`config.mk`:
```
export PLATFORM = ihp-sg13g2
export DESIGN_NAME = fetch_ir_unit
export DESIGN_NICKNAME = d
export VERILOG_FILES = /design/src/rtl/core_pkg.sv /design/src/rtl/fetch_ir_unit_pc_next_calc.sv /design/src/rtl/fetch_ir_unit.sv
export SDC_FILE = /design/constraint.sdc
export NUM_CORES = 1
export LEC_CHECK = 0
export BUFFER_PORTS_ARGS = -buffer_cell sg13g2_buf_1
export CORE_ASPECT_RATIO = 0.75
export CORE_MARGIN = 22
export CORE_UTILIZATION = 25
export DETAILED_ROUTE_END_ITERATION = 8
export PLACE_DENSITY_LB_ADDON = 0.15
export SETUP_SLACK_MARGIN = 0.3
export SLEW_MARGIN = 15
export SYNTH_ARGS = -nofsm -noshare
export SYNTH_HDL_FRONTEND = slang
export SYNTH_SLANG_ARGS = --single-unit
export TNS_END_PERCENT = 50
```
`constraint.sdc`:
```
create_clock -name clk -period 5.2 [get_ports clk]
set_input_delay 0.52 -clock clk [delete_from_list [all_inputs] [get_ports clk]]
set_output_delay 0.52 -clock clk [all_outputs]
set_load 0.005 [all_outputs]
```
`src/rtl/core_pkg.sv`:
```
// Shared core definitions: opcode encodings, instruction field positions and fetch FSM states.
package core_pkg;

  localparam logic [3:0] OP_ADD    = 4'b0000;
  localparam logic [3:0] OP_NDU    = 4'b0010;
  localparam logic [3:0] OP_SW     = 4'b1001;
  localparam logic [3:0] OP_LW     = 4'b1010;
  localparam logic [3:0] OP_BEQ    = 4'b1011;
  localparam logic [3:0] OP_JAL    = 4'b1101;
  localparam logic [3:0] OP_BUBBLE = 4'b1111;

  localparam int OPC_LSB   = 12;
  localparam int RA_LSB    = 9;
  localparam int RB_LSB    = 6;
  localparam int RC_LSB    = 3;
  localparam int FUNCT_LSB = 0;
  localparam int IMM6_W    = 6;
  localparam int IMM9_W    = 9;

  typedef enum logic {
    IDLE = 1'b0,
    REQ  = 1'b1
  } fetch_state_t;

endpackage

```
`src/rtl/fetch_ir_unit_pc_next_calc.sv`:
```
// Combinational next-PC: JAL (PC+sext imm9) over taken BEQ (PC+sext imm6) over PC+1, all modulo 2^PC_W.
// Also exports the sign-extended imm6 so the top reuses the same extension.
module pc_next_calc
  import core_pkg::*;
#(
  parameter int PC_W    = 16,
  parameter int INSTR_W = 16
) (
  input  logic [PC_W-1:0]    pc,
  input  logic [INSTR_W-1:0] ir,
  input  logic               branch,
  input  logic               jal,
  input  logic               zero,
  output logic [PC_W-1:0]    imm6_sx,
  output logic [PC_W-1:0]    next_pc
);

  logic [PC_W-1:0] imm9_sx;

  assign imm6_sx = {{(PC_W-IMM6_W){ir[IMM6_W-1]}}, ir[IMM6_W-1:0]};
  assign imm9_sx = {{(PC_W-IMM9_W){ir[IMM9_W-1]}}, ir[IMM9_W-1:0]};

  always_comb begin
    next_pc = pc + PC_W'(1);
    if (jal) begin
      next_pc = pc + imm9_sx;
    end else if (branch && zero) begin
      next_pc = pc + imm6_sx;
    end
  end

endmodule

```
`src/rtl/fetch_ir_unit.sv`:
```
// Fetch stage / PC owner: IMEM req/ack fetch into IR, field decode, PC update on pc_write.
// Optional ack-wait timeout enabled by defining FETCH_TIMEOUT_EN.
module fetch_ir_unit
  import core_pkg::*;
#(
  parameter int              PC_W        = 16,
  parameter int              INSTR_W     = 16,
  parameter logic [PC_W-1:0] RESET_PC    = '0,
  parameter int              TIMEOUT_CYC = 255
) (
  input  logic               clk,
  input  logic               reset,
  input  logic               fetch_start,
  output logic               imem_req,
  output logic [PC_W-1:0]    imem_addr,
  input  logic               imem_ack,
  input  logic [INSTR_W-1:0] imem_rdata,
  output logic               ir_valid,
  output logic [3:0]         opcode,
  output logic [1:0]         funct,
  output logic [2:0]         ra,
  output logic [2:0]         rb,
  output logic [2:0]         rc,
  output logic [PC_W-1:0]    imm6_sx,
  input  logic               pc_write,
  input  logic               branch,
  input  logic               jal,
  input  logic               zero,
  output logic [PC_W-1:0]    cur_pc,
  output logic [PC_W-1:0]    link_pc,
  output logic               fetch_fault
);

  fetch_state_t       state_q, state_d;
  logic [PC_W-1:0]    pc_q, pc_d, next_pc;
  logic [INSTR_W-1:0] ir_q, ir_d;
  logic               ir_valid_q, ir_valid_d;
  logic               pend_q, pend_d, pend_br_q, pend_br_d;
  logic               pend_jal_q, pend_jal_d, pend_zero_q, pend_zero_d;
  logic               timeout_hit;

  // A pc_write seen during REQ is parked here and replayed on the ack edge.
  logic upd_req, upd_br, upd_jal, upd_zero;
  assign upd_req  = pend_q | pc_write;
  assign upd_br   = pend_q ? pend_br_q   : branch;
  assign upd_jal  = pend_q ? pend_jal_q  : jal;
  assign upd_zero = pend_q ? pend_zero_q : zero;

  pc_next_calc #(.PC_W(PC_W), .INSTR_W(INSTR_W)) u_pc_next (
    .pc      (pc_q),
    .ir      (ir_q),
    .branch  (upd_br),
    .jal     (upd_jal),
    .zero    (upd_zero),
    .imm6_sx (imm6_sx),
    .next_pc (next_pc)
  );

`ifdef FETCH_TIMEOUT_EN
  localparam int CNT_W = $clog2(TIMEOUT_CYC + 1);
  logic [CNT_W-1:0] cnt_q, cnt_d;
  logic             fault_q, fault_d;

  assign timeout_hit = (state_q == REQ) && !imem_ack && (cnt_q == CNT_W'(TIMEOUT_CYC - 1));

  always_comb begin
    cnt_d   = cnt_q;
    fault_d = fault_q | timeout_hit;
    if (state_q == IDLE && fetch_start) begin
      cnt_d = '0;
    end else if (state_q == REQ && !imem_ack && !timeout_hit) begin
      cnt_d = cnt_q + CNT_W'(1);
    end
  end

  always_ff @(posedge clk or negedge reset) begin
    if (!reset) begin
      cnt_q   <= '0;
      fault_q <= 1'b0;
    end else begin
      cnt_q   <= cnt_d;
      fault_q <= fault_d;
    end
  end

  assign fetch_fault = fault_q;
`else
  assign timeout_hit = 1'b0;
  assign fetch_fault = 1'b0;
`endif

  always_ff @(posedge clk or negedge reset) begin
    if (!reset) begin
      state_q     <= IDLE;
      pc_q        <= RESET_PC;
      ir_q        <= '0;
      ir_valid_q  <= 1'b0;
      pend_q      <= 1'b0;
      pend_br_q   <= 1'b0;
      pend_jal_q  <= 1'b0;
      pend_zero_q <= 1'b0;
    end else begin
      state_q     <= state_d;
      pc_q        <= pc_d;
      ir_q        <= ir_d;
      ir_valid_q  <= ir_valid_d;
      pend_q      <= pend_d;
      pend_br_q   <= pend_br_d;
      pend_jal_q  <= pend_jal_d;
      pend_zero_q <= pend_zero_d;
    end
  end

  always_comb begin
    state_d = state_q;
    case (state_q)
      IDLE:    if (fetch_start) state_d = REQ;
      REQ:     if (imem_ack || timeout_hit) state_d = IDLE;
      default: state_d = IDLE;
    endcase
  end

  always_comb begin
    pc_d        = pc_q;
    ir_d        = ir_q;
    ir_valid_d  = ir_valid_q;
    pend_d      = pend_q;
    pend_br_d   = pend_br_q;
    pend_jal_d  = pend_jal_q;
    pend_zero_d = pend_zero_q;
    if (state_q == IDLE) begin
      if (pc_write) pc_d = next_pc;
      if (fetch_start) ir_valid_d = 1'b0;
    end else if (imem_ack || timeout_hit) begin
      ir_d       = imem_ack ? imem_rdata : INSTR_W'({OP_BUBBLE, 12'h000});
      ir_valid_d = 1'b1;
      pend_d     = 1'b0;
      if (upd_req) pc_d = next_pc;
    end else if (pc_write && !pend_q) begin
      pend_d      = 1'b1;
      pend_br_d   = branch;
      pend_jal_d  = jal;
      pend_zero_d = zero;
    end
  end

  always_comb begin
    imem_req  = (state_q == REQ);
    imem_addr = pc_q;
    ir_valid  = ir_valid_q;
    opcode    = ir_q[OPC_LSB +: 4];
    ra        = ir_q[RA_LSB +: 3];
    rb        = ir_q[RB_LSB +: 3];
    rc        = ir_q[RC_LSB +: 3];
    funct     = ir_q[FUNCT_LSB +: 2];
    cur_pc    = pc_q;
    link_pc   = pc_q + PC_W'(1);
  end

endmodule

```
==> impl_metrics.tcl, run 1 <==
set metrics [dict create \
    outcome "finished clean" \
    drc 0 \
    synthCells 416 \
    die-area_um2 39430 \
    drt_iter0_markers 99 \
    area_growth_pct 7.171 \
    cts_tree "built" \
    place_inst 484 \
    cts_resized 0 \
    gr-usage-metal4_pct 0 \
    fillers 1666 \
    grt_remaining_overflow 0 \
    worstSetupStartpoint "cur_pc[0]" \
    swShare_pct 38.56 \
    finalNonFillerCells 495 \
    finalClockSkew_ps 3.984 \
    period_needed_ps 2439 \
    antenna_found_initial 0 \
    avgViaCountPerCell 6.121 \
    drive_gt1_share_pct 4.242 \
    syn-num-nets 440 \
    postRouteWirelength_um 15560 \
    r2r-end "cur_pc[8]" \
    worstPathArrival_ps 1920 \
    finalMaxSlewViolations 0 \
    finalSetupTns_ps 0 \
    start_util_pct 25.31 \
    rsz0062_at_grt "false" \
    grt.busiest_layer "Metal2" \
    required_ps 4680 \
    gp_congestion 0.5407 \
    pwr-share-clk_pct 13.4 \
    worstMarginPinSlew_ps 531.2 \
    crit_type "flop to output pin" \
    post-place-ws_ps 2922 \
    synth.yosys.seq_area_share_pct 31.31 \
    combPwrFrac_pct 47.1 \
    cts_hold_repair.buffers 0 \
    fin_area_um2 6372 \
    gr-usage-metal2_pct 11.30 \
    vias 3030 \
    hold_viol 0 \
    antenna_left 0 \
    numPortBuffers 104 \
    power_frac_seq_pct 39.4 \
    placed_area_um2 6149 \
    end_kind "output pin" \
    startpoint_type "flop" \
    num_rows 35 \
    synth_area_um2 5946 \
    period_share_pct 46.90 \
    drv_cap 0 \
    cts_htree_levels 3 \
    critical_path_peak_fanout 8 \
    cts_buffer_depth 2 \
    grtUsageTotal_pct 5.323 \
    utilization_pct 27.12 \
    multi_input_area_um2 3195 \
    whs_ps 315.0 \
    die_height_um 177.6 \
    cts.sinks 38 \
    final_cell_mix "buf_1, dfrbpq_1, nand2_1" \
    grt_pass1_vias 3301 \
    worstReg2RegStart "ir_q[2]" \
    clk_pin_slew_ps 30 \
    min_from "pend_zero_q" \
    ys.warnings.count 1 \
    final_common_cell "buf_1" \
    rr_worst_depth 10 \
    p_per_area_nw_per_um2 252.0 \
    max_freq_mhz 410.1 \
    taps 0 \
    power_mw 1.606 \
    grt_pass1_wl_um 23260 \
    core_area_um2 23500 \
    cts_setup_buffers 0 \
    intPower_uw 985.7 \
    yosysUniqueCellTypes 38 \
    worst_slack_ps 2761 \
    cts_made_buffers 9 \
    nNetsFinal 519 \
    regToRegSetupSlack_ps 2940 \
    io_pins 106 \
    wl_per_cell_um 31.44 \
    die_w_um 222.1 \
    setup_violations 0 \
    leakage_nw 1085 \
    drv_fanout 0 \
    hold_end "pend_zero_q" \
    syn_area_per_cell_um2 14.29 \
    clock_latency_ps 180 \
    n_antenna_cell 0 \
    grt_max_degree 9 \
    ys_ff_latch 38 \
    cts_root_buf "buf_8" \
    switchingPower_uw 619.3 \
    ir_worst_vdd_uv 1849 \
    register_area_um2 1862 \
    synth_flop_cell "dfrbpq_1" \
    max-slew-margin-rel_pct 78.82 \
    min_path_cells 1 \
    hold_class "flop to flop" \
    metal3_usage_pct 10.08 \
    post-dp-hpwl_um 12750 \
    dr.pass1.iters 4 \
]
cells in the mapped netlist (5+ instances only):
master    count  area share, %
inv_1        10           0.92
xnor2_1      19            4.6
o21ai_1      25            3.8
nand2b_1      5           0.76
nand3_1      20            3.1
a21o_1       10            2.1
buf_8        13            5.2
nor3_1       13            2.0
a21oi_1      29            4.4
nand2_1      34            4.2
nand4_1       8            1.5
or2_1         6           0.92
a221oi_1     11            2.7
nor4_1        7            1.3
buf_4         5            1.2
and2_1       10            1.5
xor2_1       12            2.9
or4_1         6            1.5
dfrbpq_1     38             31
mux2_1       20            6.1
nor2_1       28            3.4
buf_1        53            6.5
flip-flops by register name, summed over array words and instances, names as in the netlist:
| register | cells |
|---|---|
| pend_br_q | 1 |
| ir_valid | 1 |
| pend_jal_q | 1 |
| cur_pc | 16 |
| pend_q | 1 |
| ir_q | 16 |
| pend_zero_q | 1 |
| imem_req | 1 |
kinds of logic (layout without fill, tap and decap cells):
family | after synthesis | in the layout | share of synthesized area (%)
DFF | 38 | 38 | 31.31
other | 1 | 1 | 0.1221
xor gates and xnor gates | 31 | 31 | 7.568
muxes | 22 | 22 | 6.775
and+or+nand+nor | 163 | 163 | 25.97
buffers and inverters | 84 | 163 | 14.83
AOI/OAI and AO/OA | 77 | 77 | 13.43
power groups by stage:
stage / Sequential (mW) / Clock (mW) / Combinational (mW)
after global routing: 0.650 / 0.235 / 0.852
final: 0.633 / 0.216 / 0.757
after global placement: 0.634 / 0 / 0.770
after CTS: 0.635 / 0.224 / 0.774
after detailed placement: 0.638 / 0 / 0.769
after floorplan: 0.600 / 0 / 0.617
routing by layer:
| metal | part of all wire (%) | up-vias | wire length [µm] |
|---|---|---|---|
| Metal5 | 0.14 | - | 22 |
| Metal4 | 1.1 | 2 | 168 |
| Metal3 | 52 | 32 | 8143 |
| Metal2 | 46 | 1401 | 7226 |
| Metal1 | - | 1595 | - |
worst max-delay path: stages, from the launching register on:
cell and delay (ps):
dfrbpq_1 260, nand4_1 320, nor3_1 520, and2_1 230
and3_1 180, xor2_1 120, buf_1 100
layout make-up:
type                            instances  area share, %
Clock buffer                            9          3.331
Clock inverter                          2         0.1708
Inverter                               10         0.8542
Multi-Input combinational cell        293          50.14
Sequential cell                        38          29.21
Tie cell                                1         0.1139
Timing Repair Buffer                  142          16.17
worst max-delay path by stage:
stage / end / slack (ps) / depth (start not counted)
after floorplan: cur_pc[14] / 3400 / 10
after global placement: link_pc[15] / 2980 / 6
after detailed placement: link_pc[15] / 2920 / 6
after CTS: link_pc[15] / 2700 / 6
after global routing: link_pc[15] / 2520 / 6
final: link_pc[15] / 2760 / 6
Note: power is estimated with default switching activity, not from simulation.
==> inputs of run 2 (changes only) <==
==> constraint.sdc (replaced) <==
create_clock -name clk -period 2.3 [get_ports clk]
set_input_delay 0.23 -clock clk [delete_from_list [all_inputs] [get_ports clk]]
set_output_delay 0.23 -clock clk [all_outputs]
set_load 0.005 [all_outputs]
==> run 2 against run 1 <==
Routed wire length rose by 1.2%. Non-clock buffer count grew 8. Sequential share of layout area is 0.38 points lower. Setup slack worse by 2300 ps. Die area unchanged. Count of clock-buffer cells in the layout is the same. Critical endpoint unchanged. Largest power group unchanged. Hold slack got worse by 96 ps. Power rose by 130%. Global-route usage is 0.075 points higher. Critical path depth grew 1. Cell area is 1.3% higher. Clock skew up 4.1 ps.
==> impl_metrics.tcl, run 2 (synthesis results as in run 1) <==
set metrics [dict create \
    worstSetupStartpoint "cur_pc[1]" \
    regToRegSetupSlack_ps 460 \
    cts_tree "built" \
    end_kind "output pin" \
    vias 3032 \
    cts_htree_levels 3 \
    worstMarginPinSlew_ps 375.6 \
    grt_pass1_wl_um 23580 \
    final_cell_mix "buf_1, dfrbpq_1, nand2_1" \
    period_share_pct 80.51 \
    die_w_um 222.1 \
    power_mw 3.659 \
    rr_worst_depth 9 \
    finalClockSkew_ps 8.043 \
    worstPathArrival_ps 1620 \
    numPortBuffers 104 \
    drt_iter0_markers 89 \
    cts_hold_repair.buffers 0 \
    worstReg2RegStart "cur_pc[3]" \
    required_ps 2070 \
    min_from "fetch_start" \
    cts_root_buf "buf_8" \
    finalMaxSlewViolations 0 \
    avgViaCountPerCell 6.028 \
    post-dp-hpwl_um 12930 \
    outcome "finished clean" \
    grt_remaining_overflow 0 \
    setup_violations 0 \
    cts_buffer_depth 2 \
    drive_gt1_share_pct 5.169 \
    wl_per_cell_um 31.30 \
    finalNonFillerCells 503 \
    die_height_um 177.6 \
    hold_class "input pin to flop" \
    grt_max_degree 9 \
    finalSetupTns_ps 0 \
    min_path_cells 2 \
    period_needed_ps 1852 \
    gp_congestion 0.5441 \
    antenna_left 0 \
    crit_type "flop to output pin" \
    fin_area_um2 6456 \
    drc 0 \
    clk_pin_slew_ps 30 \
    max_freq_mhz 540.0 \
    p_per_area_nw_per_um2 566.8 \
    rsz0062_at_grt "true" \
    drv_fanout 0 \
    dr.pass1.iters 4 \
    critical_path_peak_fanout 6 \
    leakage_nw 1079 \
    ir_worst_vdd_uv 5150 \
    io_pins 106 \
    area_growth_pct 8.575 \
    hold_end "ir_valid" \
    num_rows 35 \
    clock_latency_ps 180 \
    hold_viol 0 \
    core_area_um2 23500 \
    max-slew-margin-rel_pct 85.02 \
    die-area_um2 39430 \
    grtUsageTotal_pct 5.398 \
    final_common_cell "buf_1" \
    cts_made_buffers 9 \
    r2r-end "cur_pc[10]" \
    place_inst 491 \
    startpoint_type "flop" \
    n_antenna_cell 0 \
    taps 0 \
    placed_area_um2 6202 \
    grt_pass1_vias 3255 \
    cts.sinks 38 \
    antenna_found_initial 0 \
    start_util_pct 25.31 \
    postRouteWirelength_um 15750 \
    drv_cap 0 \
    nNetsFinal 527 \
]
-- run 2: through the flow --
| step | utilization, % | hold slack, ps | setup WS [ps] |
|---|---|---|---|
| floorplan | - | 287.5 | 495.1 |
| global placement | 26.39 | 295.7 | 362.2 |
| detailed placement | 26.39 | 293.0 | 349.3 |
| CTS | 27.37 | 205.7 | 331.4 |
| global route | 27.47 | 212.0 | 244.3 |
| finish | 27.47 | 219.0 | 448.2 |
-- run 2: critical path, stage by stage (launching register included) --
cell and delay, ps:
dfrbpq_1 240, buf_1 170, nand4_1 180, nor3_2 260
and2_1 180, and3_1 180, xor2_1 120, buf_1 100
-- run 2: what timing repair did --
item,CTS,global route
setup buffers,0,1
resized for setup,1,2
cloned,0,0
endpoints found under the setup margin,1,10
pin swaps,0,1
-- run 2: metal layers --
layer   routed length (µm)  vias to the layer above  global-route usage [%]
Metal1                   -                     1606                       -
Metal2                7347                     1394                   11.44
Metal3                8228                       32                   10.23
Metal4                 170                        0                       0
Metal5                   0                        -                       0
-- run 2: area by class of cell --
class | instances | area [µm²]
Clock inverter | 2 | 10.89
Inverter | 10 | 54.43
Clock buffer | 9 | 212.3
Fill cell | 1677 | 17040
Sequential cell | 38 | 1862
Multi-Input combinational cell | 293 | 3217
Timing Repair Buffer | 150 | 1092
Tie cell | 1 | 7.258
-- run 2: worst max path at each step --
stage | cells after the start | slack (ps) | end
2_1_floorplan | 10 | 500 | cur_pc[14]
3_3_place_gp | 9 | 360 | cur_pc[12]
3_5_place_dp | 9 | 350 | cur_pc[12]
4_1_cts | 9 | 330 | cur_pc[12]
5_1_grt | 7 | 240 | link_pc[15]
6_report | 7 | 450 | link_pc[15]
-- run 2: power by group --
part           switching [mW]  total [mW]  internal, mW
Sequential              0.207        1.44          1.23
Combinational            1.00        1.73         0.732
Clock                   0.200       0.491         0.290
==> inputs of run 3 (changes only) <==
==> constraint.sdc (replaced) <==
create_clock -name clk -period 1.75 [get_ports clk]
set_input_delay 0.175 -clock clk [delete_from_list [all_inputs] [get_ports clk]]
set_output_delay 0.175 -clock clk [all_outputs]
set_load 0.005 [all_outputs]
==> run 3 against run 2 <==
Clock skew about the same. Sequential power up 31%. Count of clock-buffer cells in the layout rose by 5. Critical path depth is 2 higher. Power grew 42%. Sequential cell count unchanged. Routed wire length rose by 2.3%.
==> impl_metrics.tcl, run 3 (synthesis results as in run 1) <==
set metrics [dict create \
    area_growth_pct 19.10 \
    post-dp-hpwl_um 13180 \
    worstPathArrival_ps 1760 \
    period_share_pct 96.72 \
    end_kind "flop" \
    cts_buffer_depth 2 \
    n_antenna_cell 0 \
    ir_worst_vdd_uv 10080 \
    finalClockSkew_ps 8.215 \
    die_height_um 177.6 \
    grt_max_degree 9 \
    nNetsFinal 575 \
    power_mw 5.192 \
    grt_pass1_wl_um 24970 \
    drv_fanout 0 \
    outcome "finished clean" \
    wl_per_cell_um 28.98 \
    numPortBuffers 104 \
    crit_type "flop to flop" \
    avgViaCountPerCell 5.935 \
    start_util_pct 25.31 \
    taps 0 \
    required_ps 1820 \
    cts_hold_repair.buffers 0 \
    max-slew-margin-rel_pct 82.53 \
    io_pins 106 \
    whs_ps 159.6 \
    final_common_cell "buf_1" \
    drc 0 \
    grt_remaining_overflow 0 \
    vias 3300 \
    worstMarginPinSlew_ps 438.1 \
    dr.pass1.iters 4 \
    hold_viol 0 \
    critical_path_peak_fanout 8 \
    rsz0062_at_grt "true" \
    cts_tree "built" \
    cts_root_buf "buf_8" \
    startpoint_type "flop" \
    drv_cap 0 \
    gp_congestion 0.5421 \
    grt_pass1_vias 3609 \
    max_freq_mhz 590.8 \
    drive_gt1_share_pct 14.03 \
    period_needed_ps 1693 \
    core_area_um2 23500 \
    num_rows 35 \
    drt_iter0_markers 154 \
    hold_class "input pin to flop" \
    final_cell_mix "buf_1, dfrbpq_1, nand2_1, a21oi_1, nor2_1" \
    clk_pin_slew_ps 40 \
    antenna_left 0 \
    cts_made_buffers 9 \
    postRouteWirelength_um 16120 \
    finalMaxSlewViolations 0 \
    die_w_um 222.1 \
    setup_violations 0 \
    leakage_nw 1049 \
    die-area_um2 39430 \
    cts.sinks 38 \
    p_per_area_nw_per_um2 733.1 \
    grtUsageTotal_pct 5.605 \
    clock_latency_ps 180 \
    cts_htree_levels 3 \
    antenna_found_initial 0 \
]
[run 3: cell types whose count changed in the layout (fill, tap and decap cells not counted), sizes merged]
cell / previous run / this run
buf: 159 / 212
[run 3: worst paths after layout]
kind | startpoint | to | slack, ps | depth (start not counted)
max | ir_q[0] | cur_pc[10] | 60 | 9
min | fetch_start | ir_valid | 160 | 2
max reg2reg | ir_q[0] | cur_pc[10] | 60 | 9
min reg2reg | ir_valid | ir_valid | 310 | 2
max in group asynchronous | reset | cur_pc[5] | 1070 | 2
min in group asynchronous | reset | ir_q[4] | 330 | 1
[run 3: cell type report]
type | instances | area [µm²]
sequential | 38 | 1878
timing repair buffer | 198 | 1611
tie | 1 | 7.258
clock buffer | 14 | 248.6
fill | 1646 | 16410
clock inverter | 2 | 10.89
multi-input combinational | 293 | 3271
inverter | 10 | 54.43
[run 3: metrics by stage]
| step | instances | util (%) | instance area (µm²) | TNS [ps] | setup slack (ps) |
|---|---|---|---|---|---|
| 4_1_cts | 547 | 29.20 | 6862 | 0 | 96.92 |
| 6_report | 556 | 30.14 | 7082 | 0 | 57.44 |
| 3_5_place_dp | 519 | 27.37 | 6430 | 0 | 33.52 |
| 2_1_floorplan | 416 | - | 5951 | -18.75 | -18.75 |
| 3_3_place_gp | 519 | 27.37 | 6430 | 0 | 77.35 |
| 5_1_grt | 556 | 30.14 | 7082 | -263.7 | -75.58 |
[run 3: critical path: stages, from the launching register on]
cell and delay, ps:
dfrbpq_2 200, buf_1 160, nand3_1 110, a21oi_1 140, a221oi_1 150, or4_1 280
o21ai_1 150, o21ai_1 100, and2_1 110, or4_1 190
[run 3: power by group]
| part | total (mW) | internal [mW] | switching (mW) |
|---|---|---|---|
| sequential | 1.89 | 1.63 | 0.257 |
| clock | 0.687 | 0.413 | 0.273 |
| combinational | 2.62 | 1.19 | 1.42 |
[run 3: metal layers]
metal   GRT usage, %  vias to the layer above  routed length, µm
Metal3         10.64                       38               8544
Metal1             -                     1712                  -
Metal5             0                        -                  0
Metal4             0                        0                176
Metal2         11.86                     1550               7393
[run 3: what timing repair did]
| item | in CTS | in global routing |
|---|---|---|
| resized for setup | 20 | 34 |
| endpoints found under the setup margin | 21 | 26 |
| pin swaps | 17 | 9 |
| setup buffers | 12 | 9 |
